[src/rtl/pof_posit_pkg.sv]
// Shared posit types and special-value constants for the encoder pipeline.
package pof_posit_pkg;

    localparam int POSIT_WIDTH_DEF = 16;
    localparam int REG_LEN_W       = $clog2(POSIT_WIDTH_DEF) + 1;

    typedef logic [POSIT_WIDTH_DEF-1:0] posit_t;

    function automatic int reg_len_width(input int n);
        return $clog2(n) + 1;
    endfunction

    function automatic logic [63:0] posit_nar(input int n);
        return 64'd1 << (n - 1);
    endfunction

    function automatic logic [63:0] posit_zero(input int n);
        return 64'(n < 0);
    endfunction

    function automatic logic [63:0] posit_maxpos(input int n);
        return (64'd1 << (n - 1)) - 64'd1;
    endfunction

    function automatic logic [63:0] posit_minpos(input int n);
        return 64'(n > 0);
    endfunction

endpackage

[src/rtl/posit_round_rne.sv]
// Round-to-nearest-even on the posit body, clamp to [minpos, maxpos], then apply sign.
module posit_round_rne
    import pof_posit_pkg::*;
#(
    parameter int POSIT_WIDTH = 16
) (
    input  logic [POSIT_WIDTH-2:0] body,
    input  logic                   guard,
    input  logic                   sticky,
    input  logic                   sign,
    output logic [POSIT_WIDTH-1:0] posit
);

    localparam int N = POSIT_WIDTH;
    localparam logic [N-1:0] MAXPOS_P = N'(posit_maxpos(N));
    localparam logic [N-1:0] MINPOS_P = N'(posit_minpos(N));

    logic          rnd;
    logic [N-1:0]  mag_inc;
    logic [N-1:0]  mag;

    always_comb begin
        rnd     = guard && (body[0] || sticky);
        mag_inc = {1'b0, body} + {{(N-1){1'b0}}, rnd};
        // a carry into the sign position would alias NaR; a zero body would alias zero
        if (mag_inc[N-1]) begin
            mag = MAXPOS_P;
        end else if (mag_inc == '0) begin
            mag = MINPOS_P;
        end else begin
            mag = mag_inc;
        end
        posit = sign ? (~mag + {{(N-1){1'b0}}, 1'b1}) : mag;
    end

endmodule

[src/rtl/posit_encoder_pipe.sv]
// Pipelined posit encoder: (sign, scale, fraction) -> N-bit posit with RNE, 3-cycle latency.
// Define POSIT_ENC_FLAGS_EN to add the out_ovf / out_unf clamp-indication outputs.
module posit_encoder_pipe
    import pof_posit_pkg::*;
#(
    parameter int POSIT_WIDTH   = 16,
    parameter int ES            = 1,
    parameter int FRAC_IN_WIDTH = 16,
    parameter int SCALE_WIDTH   = 8
) (
    input  logic                     clk,
    input  logic                     rst_n,
    input  logic                     in_valid,
    output logic                     in_ready,
    input  logic                     in_sign,
    input  logic                     in_zero,
    input  logic                     in_nar,
    input  logic [SCALE_WIDTH-1:0]   in_scale,
    input  logic [FRAC_IN_WIDTH-1:0] in_frac,
    output logic                     out_valid,
    input  logic                     out_ready,
`ifdef POSIT_ENC_FLAGS_EN
    output logic                     out_ovf,
    output logic                     out_unf,
`endif
    output logic [POSIT_WIDTH-1:0]   out_posit
);

    localparam int N   = POSIT_WIDTH;
    localparam int RLW = reg_len_width(N);
    localparam int TW  = ES + FRAC_IN_WIDTH;
    localparam int MW  = N + 1 + TW;

    localparam logic [N-1:0] NAR_P    = N'(posit_nar(N));
    localparam logic [N-1:0] ZERO_P   = N'(posit_zero(N));
    localparam logic [N-1:0] MAXPOS_P = N'(posit_maxpos(N));
    localparam logic [N-1:0] MINPOS_P = N'(posit_minpos(N));

    logic v1, v2, v3;
    logic adv1, adv2, adv3;

    assign adv3      = !v3 || out_ready;
    assign adv2      = !v2 || adv3;
    assign adv1      = !v1 || adv2;
    assign in_ready  = adv1;
    assign out_valid = v3;

    // ---------------- S1: regime run length and scale clamp ----------------
    logic [TW-1:0] tail_in;

    generate
        if (ES > 0) begin : g_es
            assign tail_in = {in_scale[ES-1:0], in_frac};
        end else begin : g_no_es
            assign tail_in = in_frac;
        end
    endgenerate

    logic signed [SCALE_WIDTH-1:0] k_s;
    int                            k_i;
    int                            r_i;
    logic                          sat_max_d;
    logic                          sat_min_d;
    logic [RLW-1:0]                run_d;

    always_comb begin
        k_s       = $signed(in_scale) >>> ES;
        k_i       = int'(k_s);
        sat_max_d = k_i > N - 2;
        sat_min_d = k_i < -(N - 1);
        r_i       = (k_i >= 0) ? k_i + 1 : -k_i;
        run_d     = (sat_max_d || sat_min_d) ? RLW'(1) : RLW'(r_i);
    end

    logic          sign1, zero1, nar1, smax1, smin1, rbit1;
    logic [RLW-1:0] run1;
    logic [TW-1:0] tail1;

    always_ff @(posedge clk or negedge rst_n) begin
        if (!rst_n) begin
            v1    <= 1'b0;
            sign1 <= 1'b0;
            zero1 <= 1'b0;
            nar1  <= 1'b0;
            smax1 <= 1'b0;
            smin1 <= 1'b0;
            rbit1 <= 1'b0;
            run1  <= '0;
            tail1 <= '0;
        end else if (adv1) begin
            v1 <= in_valid;
            if (in_valid) begin
                sign1 <= in_sign;
                zero1 <= in_zero;
                nar1  <= in_nar;
                smax1 <= sat_max_d;
                smin1 <= sat_min_d;
                rbit1 <= !k_s[SCALE_WIDTH-1];
                run1  <= run_d;
                tail1 <= tail_in;
            end
        end
    end

    // ---------------- S2: place regime, cut body / guard / sticky ----------------
    logic [RLW-1:0] shamt;
    logic [MW-1:0]  field;
    logic [N-2:0]   body_d;
    logic           guard_d;
    logic           sticky_d;

    always_comb begin
        // run bits of rbit, terminator, then {e, frac}; the shift drops the unused run prefix
        shamt    = RLW'(N) - run1;
        field    = {{N{rbit1}}, ~rbit1, tail1} << shamt;
        body_d   = field[MW-1 -: N-1];
        guard_d  = field[MW-N];
        sticky_d = |field[MW-N-1:0];
        if (smax1) begin
            body_d   = MAXPOS_P[N-2:0];
            guard_d  = 1'b0;
            sticky_d = 1'b0;
        end else if (smin1) begin
            body_d   = MINPOS_P[N-2:0];
            guard_d  = 1'b0;
            sticky_d = 1'b0;
        end
    end

    logic         sign2, zero2, nar2, guard2, sticky2;
    logic [N-2:0] body2;

    always_ff @(posedge clk or negedge rst_n) begin
        if (!rst_n) begin
            v2      <= 1'b0;
            sign2   <= 1'b0;
            zero2   <= 1'b0;
            nar2    <= 1'b0;
            body2   <= '0;
            guard2  <= 1'b0;
            sticky2 <= 1'b0;
        end else if (adv2) begin
            v2 <= v1;
            if (v1) begin
                sign2   <= sign1;
                zero2   <= zero1;
                nar2    <= nar1;
                body2   <= body_d;
                guard2  <= guard_d;
                sticky2 <= sticky_d;
            end
        end
    end

    // ---------------- S3: round, clamp, sign, specials ----------------
    logic [N-1:0] rounded;
    logic [N-1:0] posit_d;
    logic [N-1:0] posit3;

    posit_round_rne #(.POSIT_WIDTH(N)) u_round (
        .body   (body2),
        .guard  (guard2),
        .sticky (sticky2),
        .sign   (sign2),
        .posit  (rounded)
    );

    assign posit_d = nar2 ? NAR_P : (zero2 ? ZERO_P : rounded);

    always_ff @(posedge clk or negedge rst_n) begin
        if (!rst_n) begin
            v3     <= 1'b0;
            posit3 <= '0;
        end else if (adv3) begin
            v3 <= v2;
            if (v2) begin
                posit3 <= posit_d;
            end
        end
    end

    assign out_posit = posit3;

`ifdef POSIT_ENC_FLAGS_EN
    // an all-zero body means the true magnitude lies below minpos
    logic ovf2, unf2, ovf3, unf3;

    always_ff @(posedge clk or negedge rst_n) begin
        if (!rst_n) begin
            ovf2 <= 1'b0;
            unf2 <= 1'b0;
            ovf3 <= 1'b0;
            unf3 <= 1'b0;
        end else begin
            if (adv2 && v1) begin
                ovf2 <= smax1;
                unf2 <= smin1 || (body_d == '0);
            end
            if (adv3 && v2) begin
                ovf3 <= ovf2 && !nar2 && !zero2;
                unf3 <= unf2 && !nar2 && !zero2;
            end
        end
    end

    assign out_ovf = ovf3;
    assign out_unf = unf3;
`endif

endmodule
[config.mk]
export PLATFORM = asap7
export DESIGN_NAME = posit_encoder_pipe
export DESIGN_NICKNAME = d
export VERILOG_FILES = /design/src/rtl/pof_posit_pkg.sv /design/src/rtl/posit_round_rne.sv /design/src/rtl/posit_encoder_pipe.sv
export SDC_FILE = /design/constraint.sdc
export NUM_CORES = 1
export LEC_CHECK = 0
export BUFFER_PORTS_ARGS = -buffer_cell BUFx4_ASAP7_75t_R
export CAP_MARGIN = 10
export CORE_ASPECT_RATIO = 0.6
export CORE_MARGIN = 0.5
export CORE_UTILIZATION = 47
export CORNER = TC
export CTS_BUF_LIST = BUFx16f_ASAP7_75t_R
export DETAILED_ROUTE_END_ITERATION = 6
export GPL_TIMING_DRIVEN = 0
export PLACE_DENSITY = 0.67
export SYNTH_ARGS = -nofsm -noshare
export SYNTH_HDL_FRONTEND = slang
export SYNTH_HIERARCHICAL = 1
export SYNTH_MINIMUM_KEEP_SIZE = 0
export SYNTH_SLANG_ARGS = --single-unit
[constraint.sdc]
# times in ps, capacitances in fF
create_clock -name clk -period 754 [get_ports clk]
set_clock_uncertainty 15 [all_clocks]
set_input_delay 150.8 -clock clk [delete_from_list [all_inputs] [get_ports clk]]
set_output_delay 150.8 -clock clk [all_outputs]
set_load 1 [all_outputs]
[asap7_excerpts/config.mk]
# Excerpt of asap7/config.mk
# The design's config.mk overrides what is set with ?=.
export DONT_USE_CELLS          = *x1p*_ASAP7* *xp*_ASAP7*
export DONT_USE_CELLS          += SDF* ICG*
export IO_PLACER_H             ?= M4
export IO_PLACER_V             ?= M5
export PLACE_DENSITY ?= 0.60
export MIN_ROUTING_LAYER       ?= M2
export MIN_CLK_ROUTING_LAYER   ?= M4
export MAX_ROUTING_LAYER       ?= M7
[asap7_excerpts/tech.lef]
# Excerpt of asap7/lef/asap7_tech_1x_201209.lef
LAYER M1
  TYPE ROUTING ;
  DIRECTION VERTICAL ;
  PITCH 0.036 ;
  WIDTH 0.018 ;
END M1
LAYER M2
  TYPE ROUTING ;
  DIRECTION HORIZONTAL ;
  WIDTH 0.018 ;
  PITCH 0.045 0.036 ;
END M2
LAYER M3
  TYPE ROUTING ;
  DIRECTION VERTICAL ;
  PITCH 0.036 ;
  WIDTH 0.018 ;
END M3
LAYER M4
  TYPE ROUTING ;
  DIRECTION HORIZONTAL ;
  PITCH 0.048 ;
  WIDTH 0.024 ;
END M4
LAYER M5
  TYPE ROUTING ;
  DIRECTION VERTICAL ;
  PITCH 0.048 ;
  WIDTH 0.024 ;
END M5
LAYER M6
  TYPE ROUTING ;
  DIRECTION HORIZONTAL ;
  PITCH 0.064 ;
  WIDTH 0.032 ;
END M6
LAYER M7
  TYPE ROUTING ;
  DIRECTION VERTICAL ;
  PITCH 0.064 ;
  WIDTH 0.032 ;
  TYPE ROUTING ;
  DIRECTION VERTICAL ;
END M7
# Excerpt of asap7/lef/asap7sc7p5t_28_R_1x_220121a.lef
SITE asap7sc7p5t
  CLASS CORE ;
  SIZE 0.054 BY 0.270 ;
END asap7sc7p5t
[asap7_excerpts/setRC.tcl]
# Excerpt of asap7/setRC.tcl
# kohm/um and fF/um, for estimates until the routed wires are extracted.
set_layer_rc -layer M2 -resistance 4.62311E-02 -capacitance 1.84542E-01
set_layer_rc -layer M3 -resistance 3.63251E-02 -capacitance 1.53955E-01
set_layer_rc -layer M4 -resistance 2.03083E-02 -capacitance 1.89434E-01
set_layer_rc -layer M5 -resistance 1.93005E-02 -capacitance 1.71593E-01
set_layer_rc -layer M6 -resistance 1.18619E-02 -capacitance 1.76146E-01
set_layer_rc -layer M7 -resistance 1.25311E-02 -capacitance 1.47030E-01
set_wire_rc -signal -resistance 3.23151E-02 -capacitance 1.73323E-01
set_wire_rc -clock -resistance 5.13971E-02 -capacitance 1.44549E-01
[asap7_excerpts/cells.lib]
/* Parts of the Liberty data used for synthesis and timing (excerpt, values as in the source).
   Cells: for some kinds of gate, the type with the most total area after synthesis of run 1. Some
   cells of the worst setup path after layout of run 1 are included. Some of that path's arcs have
   their delay table, in full. Further tables are examples, with their first few index points only.
   All files have the units and conditions of the first. Everything else is left out. */
/* asap7/lib/NLDM/asap7sc7p5t_AO_RVT_TT_nldm_211120.lib.gz */
library (asap7sc7p5t_AO_RVT_TT_nldm_211120) {
  delay_model : table_lookup;
  capacitive_load_unit (1,ff);
  leakage_power_unit : "1pW";
  time_unit : "1ps";
  voltage_unit : "1V";
  nom_temperature : 25;
  nom_voltage : 0.7;
  operating_conditions (PVT_0P7V_25C) {
    process : 1;
    temperature : 25;
    voltage : 0.7;
  }
  lu_table_template (delay_template_7x7_x1) {
    variable_1 : input_net_transition;
    variable_2 : total_output_net_capacitance;
  }
  cell (AO21x1_ASAP7_75t_R) {
    area : 0.08748;
    leakage_power () {
      value : 121.333;
    }
    pin (Y) {
      direction : output;
      function : "(A1 * A2) + (B)";
    }
    pin (A1) {
      direction : input;
      capacitance : 0.556025;
    }
    pin (A2) {
      direction : input;
      capacitance : 0.57002;
    }
    pin (B) {
      direction : input;
      capacitance : 0.570737;
    }
  }
  cell (AOI21x1_ASAP7_75t_R) {
    area : 0.11664;
    pin (Y) {
      direction : output;
      function : "(!A1 * !B) + (!A2 * !B)";
      timing () {
        related_pin : "A1";
        timing_sense : negative_unate;
        timing_type : combinational;
        cell_rise (delay_template_7x7_x1) {
          index_1 ("5, 10, 20, 40, 80, 160, 320");
          index_2 ("0.36, 0.72, 1.44, 2.88, 5.76, 11.52, 23.04");
          values ( \
            "8.22399, 9.76198, 12.7172, 18.4167, 29.631, 51.928, 96.4664", \
            "9.4793, 11.0027, 13.9756, 19.7324, 31.0021, 53.3398, 97.9314", \
            "11.3523, 13.1862, 16.4899, 22.2574, 33.635, 56.0495, 100.545", \
            "14.0244, 16.2676, 20.1967, 27.066, 38.7575, 61.2457, 105.968", \
            "17.652, 20.5983, 25.655, 34.1031, 48.176, 71.9546, 116.575", \
            "22.6712, 26.352, 33.1994, 44.1674, 61.6613, 90.2957, 138.16", \
            "30.0148, 35.0415, 43.6457, 58.3242, 81.2766, 117.094, 175.025" \
          );
        }
      }
    }
    pin (A1) {
      direction : input;
      capacitance : 1.11252;
    }
    pin (A2) {
      direction : input;
      capacitance : 0.963289;
    }
    pin (B) {
      direction : input;
      capacitance : 1.13437;
    }
  }
}
/* asap7/lib/NLDM/asap7sc7p5t_OA_RVT_TT_nldm_211120.lib.gz */
library (asap7sc7p5t_OA_RVT_TT_nldm_211120) {
  cell (OA211x2_ASAP7_75t_R) {
    area : 0.11664;
    leakage_power () {
      value : 158.446;
    }
    pin (Y) {
      direction : output;
      function : "(A1 * B * C) + (A2 * B * C)";
    }
    pin (A1) {
      direction : input;
      capacitance : 0.488092;
    }
    pin (A2) {
      direction : input;
      capacitance : 0.516908;
    }
    pin (B) {
      direction : input;
      capacitance : 0.393812;
    }
    pin (C) {
      direction : input;
      capacitance : 0.404454;
    }
  }
}
/* asap7/lib/NLDM/asap7sc7p5t_SEQ_RVT_TT_nldm_220123.lib */
library (asap7sc7p5t_SEQ_RVT_TT_nldm_220123) {
  power_lut_template (passive_power_template_7x1) {
    variable_1 : input_transition_time;
  }
  cell (DFFASRHQNx1_ASAP7_75t_R) {
    area : 0.37908;
    leakage_power () {
      value : 288.555;
    }
    pin (QN) {
      direction : output;
      function : "IQN";
    }
    pin (CLK) {
      direction : input;
      capacitance : 0.462899;
      internal_power () {
        when : "(!D * !RESETN * !SETN * !QN)";
        rise_power (passive_power_template_7x1) {
          index_1 ("5, 10, 20");
          values ( \
            "0.267014, 0.264108, 0.259228" \
          );
        }
      }
    }
    pin (D) {
      direction : input;
      capacitance : 0.561679;
    }
    pin (RESETN) {
      direction : input;
      capacitance : 0.73979;
    }
    pin (SETN) {
      direction : input;
      capacitance : 1.07945;
    }
    ff (IQN,IQNN) {
      clear : "!SETN";
      clocked_on : "CLK";
      next_state : "!D";
      preset : "!RESETN";
    }
  }
}
/* asap7/lib/NLDM/asap7sc7p5t_SIMPLE_RVT_TT_nldm_211120.lib.gz */
library (asap7sc7p5t_SIMPLE_RVT_TT_nldm_211120) {
  lu_table_template (delay_template_7x7_x1) {
    variable_1 : input_net_transition;
    variable_2 : total_output_net_capacitance;
  }
  cell (AND3x1_ASAP7_75t_R) {
    area : 0.08748;
    leakage_power () {
      value : 100.76;
    }
    pin (Y) {
      direction : output;
      function : "(A * B * C)";
      timing () {
        related_pin : "A";
        timing_sense : positive_unate;
        timing_type : combinational;
        cell_rise (delay_template_7x7_x1) {
          index_1 ("5, 10, 20, 40, 80, 160, 320");
          index_2 ("0.72, 1.44, 2.88, 5.76, 11.52, 23.04, 46.08");
          values ( \
            "21.9032, 25.6856, 32.1542, 43.9193, 66.7778, 112.209, 202.934", \
            "23.199, 27.0287, 33.423, 45.264, 68.1175, 113.545, 204.27", \
            "26.0651, 29.7847, 36.242, 48.0587, 70.9473, 116.391, 207.117", \
            "30.938, 34.7693, 41.3084, 53.1461, 75.9972, 121.454, 212.187", \
            "37.527, 41.366, 47.9587, 60.032, 83.1851, 128.678, 219.423", \
            "46.8281, 50.8046, 57.4809, 69.4922, 92.6312, 138.593, 229.408", \
            "59.5596, 63.9331, 70.9588, 83.0421, 106.127, 151.84, 243.007" \
          );
        }
      }
    }
    pin (A) {
      direction : input;
      capacitance : 0.589755;
    }
    pin (B) {
      direction : input;
      capacitance : 0.553015;
    }
    pin (C) {
      direction : input;
      capacitance : 0.55229;
    }
  }
  cell (XNOR2x2_ASAP7_75t_R) {
    area : 0.16038;
    leakage_power () {
      value : 236.537;
    }
    pin (Y) {
      direction : output;
      function : "(A * B) + (!A * !B)";
    }
    pin (A) {
      direction : input;
      capacitance : 0.972655;
    }
    pin (B) {
      direction : input;
      capacitance : 0.940348;
    }
  }
}
# After elaboration in Yosys (flattened, before gate mapping)
# Cells that the tools add are included.
# totals
reg_bits	67
word_cells	57
inputBits	31
# classes
muxes	13
order_cmp	3
bitwise	2
add_sub_neg	5
reduce_logical	15
shift	1
# ops
cell	n
2-to-1 mux 16 bit	4
2-to-1 mux 15 bit	3
left shift 34 x 5 -> 34 bit	1
OR reduction 18 bit	1
adder 15 x 1 -> 16 bit	1
adder 16 x 1 -> 16 bit, second input constant	1
zero test 16 bit	1
inverter 16 bit	1
2-to-1 mux 5 bit	2
greater-or-equal comparator 7 x 1 -> 1 bit, second input constant	1
greater-than comparator 7 x 5 -> 1 bit, second input constant	1
< comparator 7 x 5 -> 1 bit, second input constant	1
AND reduction 2 bit	3
adder 5 x 2 -> 5 bit, second input constant	1
logical OR 1 bit	5
negation 5 bit	1
subtractor 5 bit, first input constant	1
zero test 1 bit	4
2-to-1 mux 1 bit	4
logical AND 1 bit	1
inverter 1 bit	1

# Logic depth before layout (Yosys ltp)
# Gate-level depths: netlist of run 1.
# depth
word_depth	11
depth_mapped	13
ltp_nobuf	10

# By module
# The synthesis of run 1 kept the hierarchy.
# by_module_without_submodules
mod	instances	area_each_um2	cells_each	seq_area_each_um2
posit_encoder_pipe	1	63.773	474	25.019
posit_round_rne	1	14.595	130	0.000

# Least setup slack after synthesis of run 1
# OpenSTA, ideal clock, no wires.
# synth_path
kind	flip-flop to flip-flop
startpoint	reg body2[3]
endpoint	reg posit3[3], in the netlist out_posit[3]
arrival_ps	416.4
path_buffers	2
setup_ps	8.5
stages_incl_launch_ff	13
slack_ps	314.1
required_ps	730.5
period_less_slack_ps	439.9
cell_sequence	DFFASRHQNx1 -> INVx1 -> AND4x2 -> AND3x1 -> BUFx6f -> AND4x1 -> XNOR2x2 -> AO31x2 -> BUFx6f -> OA21x2 -> OA211x2 -> AND3x1 -> AO21x1
# synth_via
elab_chain_len	9
# synth_lines
element	line	rtl
from (decl)	posit_encoder_pipe.sv:131	logic [N-2:0] body2;
from (signal assigned)	posit_encoder_pipe.sv:148	body2 <= body_d;
adder 15 x 1 -> 16 bit (*)	posit_round_rne.sv:24	mag_inc = {1'b0, body} + {{(N-1){1'b0}}, rnd};
zero test 16 bit	posit_round_rne.sv:28	end else if (mag_inc == '0) begin
2-to-1 mux 15 bit	posit_round_rne.sv:28	
2-to-1 mux 16 bit (*)	posit_round_rne.sv:26	if (mag_inc[N-1]) begin
inverter 16 bit	posit_round_rne.sv:33	posit = sign ? (~mag + {{(N-1){1'b0}}, 1'b1}) : mag;
adder 16 x 1 -> 16 bit	posit_round_rne.sv:33	
2-to-1 mux 16 bit (*)	posit_round_rne.sv:33	
named net rounded[3]	posit_encoder_pipe.sv:156	logic [N-1:0] rounded;
2-to-1 mux 16 bit (*) (2 in a row)	posit_encoder_pipe.sv:168	assign posit_d = nar2 ? NAR_P : (zero2 ? ZERO_P : rounded);
to (signal assigned)	posit_encoder_pipe.sv:177	posit3 <= posit_d;
to (decl)	posit_encoder_pipe.sv:158	logic [N-1:0] posit3;
# Mark *: on every way through the listed nets, which the timed path passes. The rest lies on a longest branch.
# A chain may end at the register's enable or synchronous reset.

# Final worst setup path of run 1
# layout_path
startpoint	reg body2[3]
endpoint	reg posit3[14], in the netlist out_posit[14]
# Same word-level chain as after synthesis.

# Cells and area after synthesis of run 1, for the excerpt's cell types
# synth_cells_by_type
cell	n	area_um2
DFFASRHQNx1	66	25.019
AO21x1	77	6.736
OA211x2	35	4.082
AND3x1	36	3.149
XNOR2x2	19	3.047
AOI21x1	9	1.050
types not in the excerpt (36)	362	35.284
total	604	78.368

# Slew, load and delay along the final worst setup path of run 1
# With extracted wires. A load is pins plus wire; the timer also models wire resistance, so a delay can differ from the table's value at that load.
# layout_path_start
kind	flip-flop to flip-flop
launch_clk_at_ps	47.3
# layout_path_arcs
cell	pins	edges	wire_delay_in_ps	input_slew_ps	load_fF	arc_delay_ps
DFFASRHQNx1	CLK->QN	rise->fall	0.0	11.4	2.16	64.7
INVx1	A->Y	fall->rise	0.4	33.8	5.66	36.7
AND4x2	B->Y	rise->rise	1.1	56.8	5.01	55.7
AND3x1	C->Y	rise->rise	0.4	34.3	1.43	31.8
BUFx6f	A->Y	rise->rise	0.2	19.5	7.85	22.8
AND4x1	C->Y	rise->rise	1.6	17.5	1.12	33.8
XNOR2x2	B->Y	rise->fall	0.1	18.4	3.35	42.3
AO31x2	A1->Y	fall->fall	0.4	19.0	8.65	33.9
BUFx6f	A->Y	fall->fall	1.3	35.8	8.73	29.8
OR3x1	A->Y	fall->fall	1.4	16.9	1.22	31.2
AOI21x1	A1->Y	fall->rise	0.1	16.0	1.38	15.1
AND3x1	A->Y	rise->rise	0.3	20.0	0.84	26.7
AO21x1	B->Y	rise->rise	0.1	14.8	0.66	16.7
# layout_path_end
arrival_ps	495.8
required_ps	767.9
slack_ps	272.1

==> impl_metrics.yaml, run 1 <==
placed_design:
  dp_slack_ps: 279.7
  dpl.hpwl_um: 1431
  io_buffers: 48
  place.gp.congestion: 0.6166
clock_tree:
  cts_root_buffer: "BUFx16f"
  cts_num_sinks: 66
  clock_path_buffers: 2
  cts_tree: "done"
  clkLatencyLatePin_ps: 49
  postCtsSetupRepairBufs: 0
  cts.htree.levels: 3
  cts_buffers: 9
  cts_hold_buffers: 0
  cts.clk_slew.worst_paths_ps: 11
  ctsResizeCount: 0
worst_setup_path:
  endpoint_kind: "flop"
  setup.worst_path.start: "body2[3]$_DFFE_PN0P_"
  crit_path_top_delay_cell: "DFFASRHQNx1"
  crit_path_cell_trace: "INVx1, AND4x2, AND3x1, BUFx6f, AND4x1, XNOR2x2, AO31x2, BUFx6f, OR3x1, AOI21x1, AND3x1, AO21x1"
  r2r_start: "body2[3]$_DFFE_PN0P_"
  crit_type: "flop to flop"
  critPathMaxFanout: 10
  cp.arrival_ps: 496
  critPathRequiredTime_ps: 768
  critPathLaunchType: "flop"
  critPathMaxStageDelay_ps: 65
cells_and_area:
  n_antenna_cell: 0
  fillers: 869
  seq_area_um2: 25.02
  drive_gt1_share_pct: 37.79
  fin_nets: 759
  syn_to_final_growth_pct: 17.99
  mostFrequentLayoutCells: "AO21x1 (77), DFFASRHQNx1 (66), TIEHIx1 (66), INVx1 (58), BUFx4 (48)"
  multiInputGateArea_um2: 47.39
  mostFrequentLayoutCell: "AO21x1"
logic_synthesis:
  synth.distinct_cells: 42
  yosysSeqAreaShare_pct: 31.93
  synthFlopType: "DFFASRHQNx1"
  syn_area_um2: 78.37
  async_reset_ff_share_pct: 100.0
  synthCells: 604
  ys_warn_count: 33
  ys_ff_latch: 66
  synth.avg_cell_area_um2: 0.1297
power_and_ir_drop:
  p_sw_share_pct: 38.44
  switchingPower_mw: 0.2157
  pwr-share-comb_pct: 50.4
  p_seq_share_pct: 23.8
  pwr-share-clk_pct: 25.8
  power.density_nw_per_um2: 6069
  p_int_mw: 0.3454
  peakVddDrop_v: 0.003109
  power.leakage_nw: 70.07
timing:
  period_needed_ps: 481.9
  worst_pin_slew_ps: 185.0
  setup_ws_ps: 272.1
  slew_headroom_pct: 42.18
  max_freq_ghz: 2.075
  post-route-period-util_pct: 63.91
  final_hold_viol_count: 0
  rsz0062_at_grt: "no"
  whs_ps: 42.36
  slew_viol_final: 0
  setup_viol: 0
  fin_tns_setup_ps: 0
min_path:
  hold_path_class: "flop to flop"
  worstHoldStart: "body2[12]$_DFFE_PN0P_"
die:
  die-area_um2: 194.4
  chipWidth_um: 17.67
  io_pins: 49
  rows: 36
  core_area_um2: 161.1
  initial_core_util_pct: 48.63
  fp.dieH_um: 11.00
grt:
  grt_usage_pct: 11.22
  grt_first_pass_wirelength_um: 2785
  grt_pass1_vias: 5341
  grt_start_max_net_pins: 67
  grt_overflow: 0
status:
  status: "completed"
routing:
  via_count: 6206
  ant_nets: 0
  drcViolationCount: 0
  wire_per_inst_um: 2.242
  routed_wl_um: 1805
  drtIter0Drc: 214
  drt_pre_antenna_iters: 4
  viasPerCell: 7.709
job:
  drv_cap: 0
-- per-stage QoR --
step	power, mW	instances	utilization [%]	instance area, µm²
after floorplan	0.3661	669	-	81.21
after global placement	0.4126	789	54.74	88.21
after detailed placement	0.4148	789	54.74	88.21
after CTS	0.5601	805	57.38	92.47
after global routing	0.5787	805	57.38	92.47
final	0.5612	805	57.38	92.47
-- final cells by class --
class | instances | share of cell area [%]
buffer | 37 | 3.579
clock buffer | 9 | 3.122
multi-input combinational | 441 | 51.25
tap | 72 | 2.271
timing repair buffer | 48 | 5.298
clock inverter | 7 | 1.482
tie | 66 | 3.122
inverter | 59 | 2.822
sequential | 66 | 27.06
-- state kept, by name (all words and copies together), names as in the netlist, 4 cells and up --
name and flops:
out_posit 16, tail1 17, body2 15, run1 4
-- power groups by stage --
stage               combinational, mW  clock [mW]  sequential [mW]
floorplan                       0.234           0            0.132
global placement                0.278           0            0.135
detailed placement              0.280           0            0.135
CTS                             0.280       0.146            0.134
global route                    0.294       0.150            0.135
finish                          0.283       0.145            0.134
-- final timing paths --
kind,to,slack (ps),cells after the start
worst max-delay path,out_posit[14]$_DFFE_PN0P_,272,12
worst min-delay path,body2[12]$_DFFE_PN0P_,42,1
worst max register to register,out_posit[14]$_DFFE_PN0P_,272,12
worst min register to register,body2[12]$_DFFE_PN0P_,42,1
max in group asynchronous,out_posit[7]$_DFFE_PN0P_,558,1
min in group asynchronous,v2$_DFFE_PN0P_,111,1
-- critical path: cells and delay by family, from the launching register on --
family                 cells  cell delay, ps
AO/OA/AOI/OAI              3              66
XOR/XNOR                   1              42
buffers and inverters      3              89
flip-flops                 1              65
AND/OR/NAND/NOR            5             179
-- synth_stat cells, drive strengths merged, types with 9 or more instances --
cell type  number  area (µm²)
AO21           77       6.736
DFFASRHQN      66       25.02
INV            59       2.610
BUF            37       3.310
AND3           36       3.149
OA211          35       4.082
AND2           34       3.033
OA21           34       3.470
OR3            30       2.624
NOR2           29       2.537
OR2            27       2.362
XNOR2          23       3.747
NAND2          22       1.925
AND4           11       1.137
AOI21           9       1.050
AOI22           9       1.312
-- routing by layer --
metal,part of all wire (%),up-vias,global-route usage [%],wire (µm)
M7,0,-,0,0
M6,0,0,0,0
M5,0.83,0,1.217,15
M4,14,30,4.532,255
M3,38,487,16.47,679
M2,47,3387,33.60,855
M1,-,2302,-,-
-- logic make-up (layout without fill, tap and decap cells) --
| group | after synthesis | in the layout | share of synthesized area [%] |
|---|---|---|---|
| flip-flops | 66 | 66 | 31.93 |
| AO/OA/AOI/OAI | 205 | 205 | 30.08 |
| AND/OR/NAND/NOR | 206 | 206 | 24.17 |
| other | 1 | 66 | 0.05581 |
| adder cells (fa/ha/maj) | 1 | 1 | 0.1674 |
| buffers and inverters | 96 | 160 | 7.553 |
| XOR/XNOR | 29 | 29 | 6.047 |
No activity file was read; power rests on OpenSTA's default activity.
==> run 2, diff against run 1 <==
--- a/config.mk
+++ b/config.mk
@@ -14,7 +14,7 @@
 export CTS_BUF_LIST = BUFx16f_ASAP7_75t_R
 export DETAILED_ROUTE_END_ITERATION = 6
 export GPL_TIMING_DRIVEN = 0
-export PLACE_DENSITY = 0.67
+export PLACE_DENSITY = 0.69
 export SYNTH_ARGS = -nofsm -noshare
 export SYNTH_HDL_FRONTEND = slang
 export SYNTH_HIERARCHICAL = 1
==> constraint.sdc (replaced) <==
# times in ps, capacitances in fF
create_clock -name clk -period 390 [get_ports clk]
set_clock_uncertainty 15 [all_clocks]
set_input_delay 78 -clock clk [delete_from_list [all_inputs] [get_ports clk]]
set_output_delay 78 -clock clk [all_outputs]
set_load 1 [all_outputs]
==> impl_metrics.yaml, run 2 (synthesized netlist as in run 1, its figures left out) <==
timing:
  worst_pin_slew_ps: 168.1
  post-route-period-util_pct: 109.1
  whs_ps: 41.51
  max_freq_ghz: 2.350
  setup_ws_ps: -35.46
  period_needed_ps: 425.5
  slew_headroom_pct: 47.46
  setup_viol: 15
  slew_viol_final: 0
  fin_tns_setup_ps: -436.4
  rsz0062_at_grt: "yes"
  final_hold_viol_count: 0
clock_tree:
  cts.htree.levels: 3
  cts_hold_buffers: 0
  cts_root_buffer: "BUFx16f"
  cts.clk_slew.worst_paths_ps: 11
  clock_path_buffers: 2
  cts_num_sinks: 66
  cts_buffers: 9
  cts_tree: "done"
  clkLatencyLatePin_ps: 49
routing:
  routed_wl_um: 1859
  viasPerCell: 7.833
  drcViolationCount: 0
  drt_pre_antenna_iters: 4
  wire_per_inst_um: 2.248
  ant_nets: 0
  via_count: 6478
  drtIter0Drc: 277
cells_and_area:
  drive_gt1_share_pct: 41.32
  largest-register: "tail1"
  fin_nets: 781
  syn_to_final_growth_pct: 20.80
  n_antenna_cell: 0
  largest_reg_flops: 17
  mostFrequentLayoutCells: "AO21x1 (77), DFFASRHQNx1 (66), TIEHIx1 (66), INVx1 (48), BUFx4 (48)"
  mostFrequentLayoutCell: "AO21x1"
worst_setup_path:
  critPathMaxFanout: 5
  setup.worst_path.start: "body2[10]$_DFFE_PN0P_"
  crit_type: "flop to flop"
  r2r_start: "body2[10]$_DFFE_PN0P_"
  cp.arrival_ps: 438
  endpoint_kind: "flop"
  critPathLaunchType: "flop"
  critPathRequiredTime_ps: 403
die:
  die-area_um2: 194.4
  chipWidth_um: 17.67
  rows: 36
  core_area_um2: 161.1
  initial_core_util_pct: 48.63
  io_pins: 49
  fp.dieH_um: 11.00
grt:
  grt_first_pass_wirelength_um: 2873
  grt_usage_pct: 11.49
  grt_pass1_vias: 5518
  grt_start_max_net_pins: 67
  grt_overflow: 0
job:
  drv_cap: 0
power_and_ir_drop:
  power.leakage_nw: 74.08
  power.density_nw_per_um2: 11780
  peakVddDrop_v: 0.006226
placed_design:
  place.gp.congestion: 0.6306
  dpl.hpwl_um: 1420
  io_buffers: 48
status:
  violations: "setup timing"
  status: "complete, but fails checks"
min_path:
  hold_path_class: "flop to flop"
  worstHoldStart: "body2[12]$_DFFE_PN0P_"
==> run 2: timing repair <==
action / CTS / global route
gates cloned: 0 / 1
setup buffers: 17 / 5
hold endpoints to repair: 0 / 0
setup endpoints to repair: 15 / 15
resized for setup: 11 / 5
pin swaps: 5 / 10
==> run 2: worst paths after layout <==
check | end | slack [ps] | depth (start not counted)
max reg2reg | out_posit[12]$_DFFE_PN0P_ | -35 | 10
min in group asynchronous | v2$_DFFE_PN0P_ | 47 | 1
min reg2reg | body2[12]$_DFFE_PN0P_ | 42 | 1
min | body2[12]$_DFFE_PN0P_ | 42 | 1
max in group asynchronous | zero1$_DFFE_PN0P_ | 269 | 1
max | out_posit[12]$_DFFE_PN0P_ | -35 | 10
==> run 2: area by class of cell <==
| class | instances | area (µm²) |
|---|---|---|
| flip-flops and latches | 66 | 25.02 |
| well taps | 72 | 2.100 |
| clock buffers | 9 | 2.887 |
| repair buffers | 71 | 7.086 |
| clock inverters | 7 | 0.8456 |
| tie cells | 66 | 2.887 |
| multi-input cells | 441 | 47.85 |
| fillers | 829 | 66.47 |
| inverters | 59 | 2.756 |
| plain buffers | 36 | 3.237 |
==> run 2: per-stage QoR <==
stage / utilization [%] / instances / instance area (µm²) / total power, mW / setup WS [ps]
2_1_floorplan: - / 669 / 81.24 / 0.7084 / -41.34
3_3_place_gp: 54.76 / 789 / 88.24 / 0.7963 / -67.65
3_5_place_dp: 54.76 / 789 / 88.24 / 0.8012 / -72.03
4_1_cts: 58.30 / 822 / 93.94 / 1.101 / -39.56
5_1_grt: 58.75 / 827 / 94.67 / 1.146 / -39.90
6_report: 58.75 / 827 / 94.67 / 1.115 / -35.46
==> run 2: layer usage <==
metal	up-vias	routed length [µm]	GRT usage [%]
M1	2346	-	-
M2	3513	781	33.30
M3	579	717	17.27
M4	36	331	5.168
M5	4	19	1.345
M6	0	9	0
M7	-	0	0
==> run 2: where the power goes <==
group | internal [mW] | switching [mW] | total (mW)
combinational | 0.297 | 0.286 | 0.582
sequential | 0.227 | 0.0338 | 0.261
clock | 0.167 | 0.105 | 0.272
total | 0.691 | 0.424 | 1.12
==> run 2: worst max-delay path, stage by stage (launching register included) <==
cell and delay, ps:
DFFASRHQNx1 69, INVx2 22, AND4x1 41, AND5x1 56
AND2x2 37, OR4x1 24, AO21x1 36, OA31x2 39
XNOR2x2 23, AND3x1 24, AO21x1 17
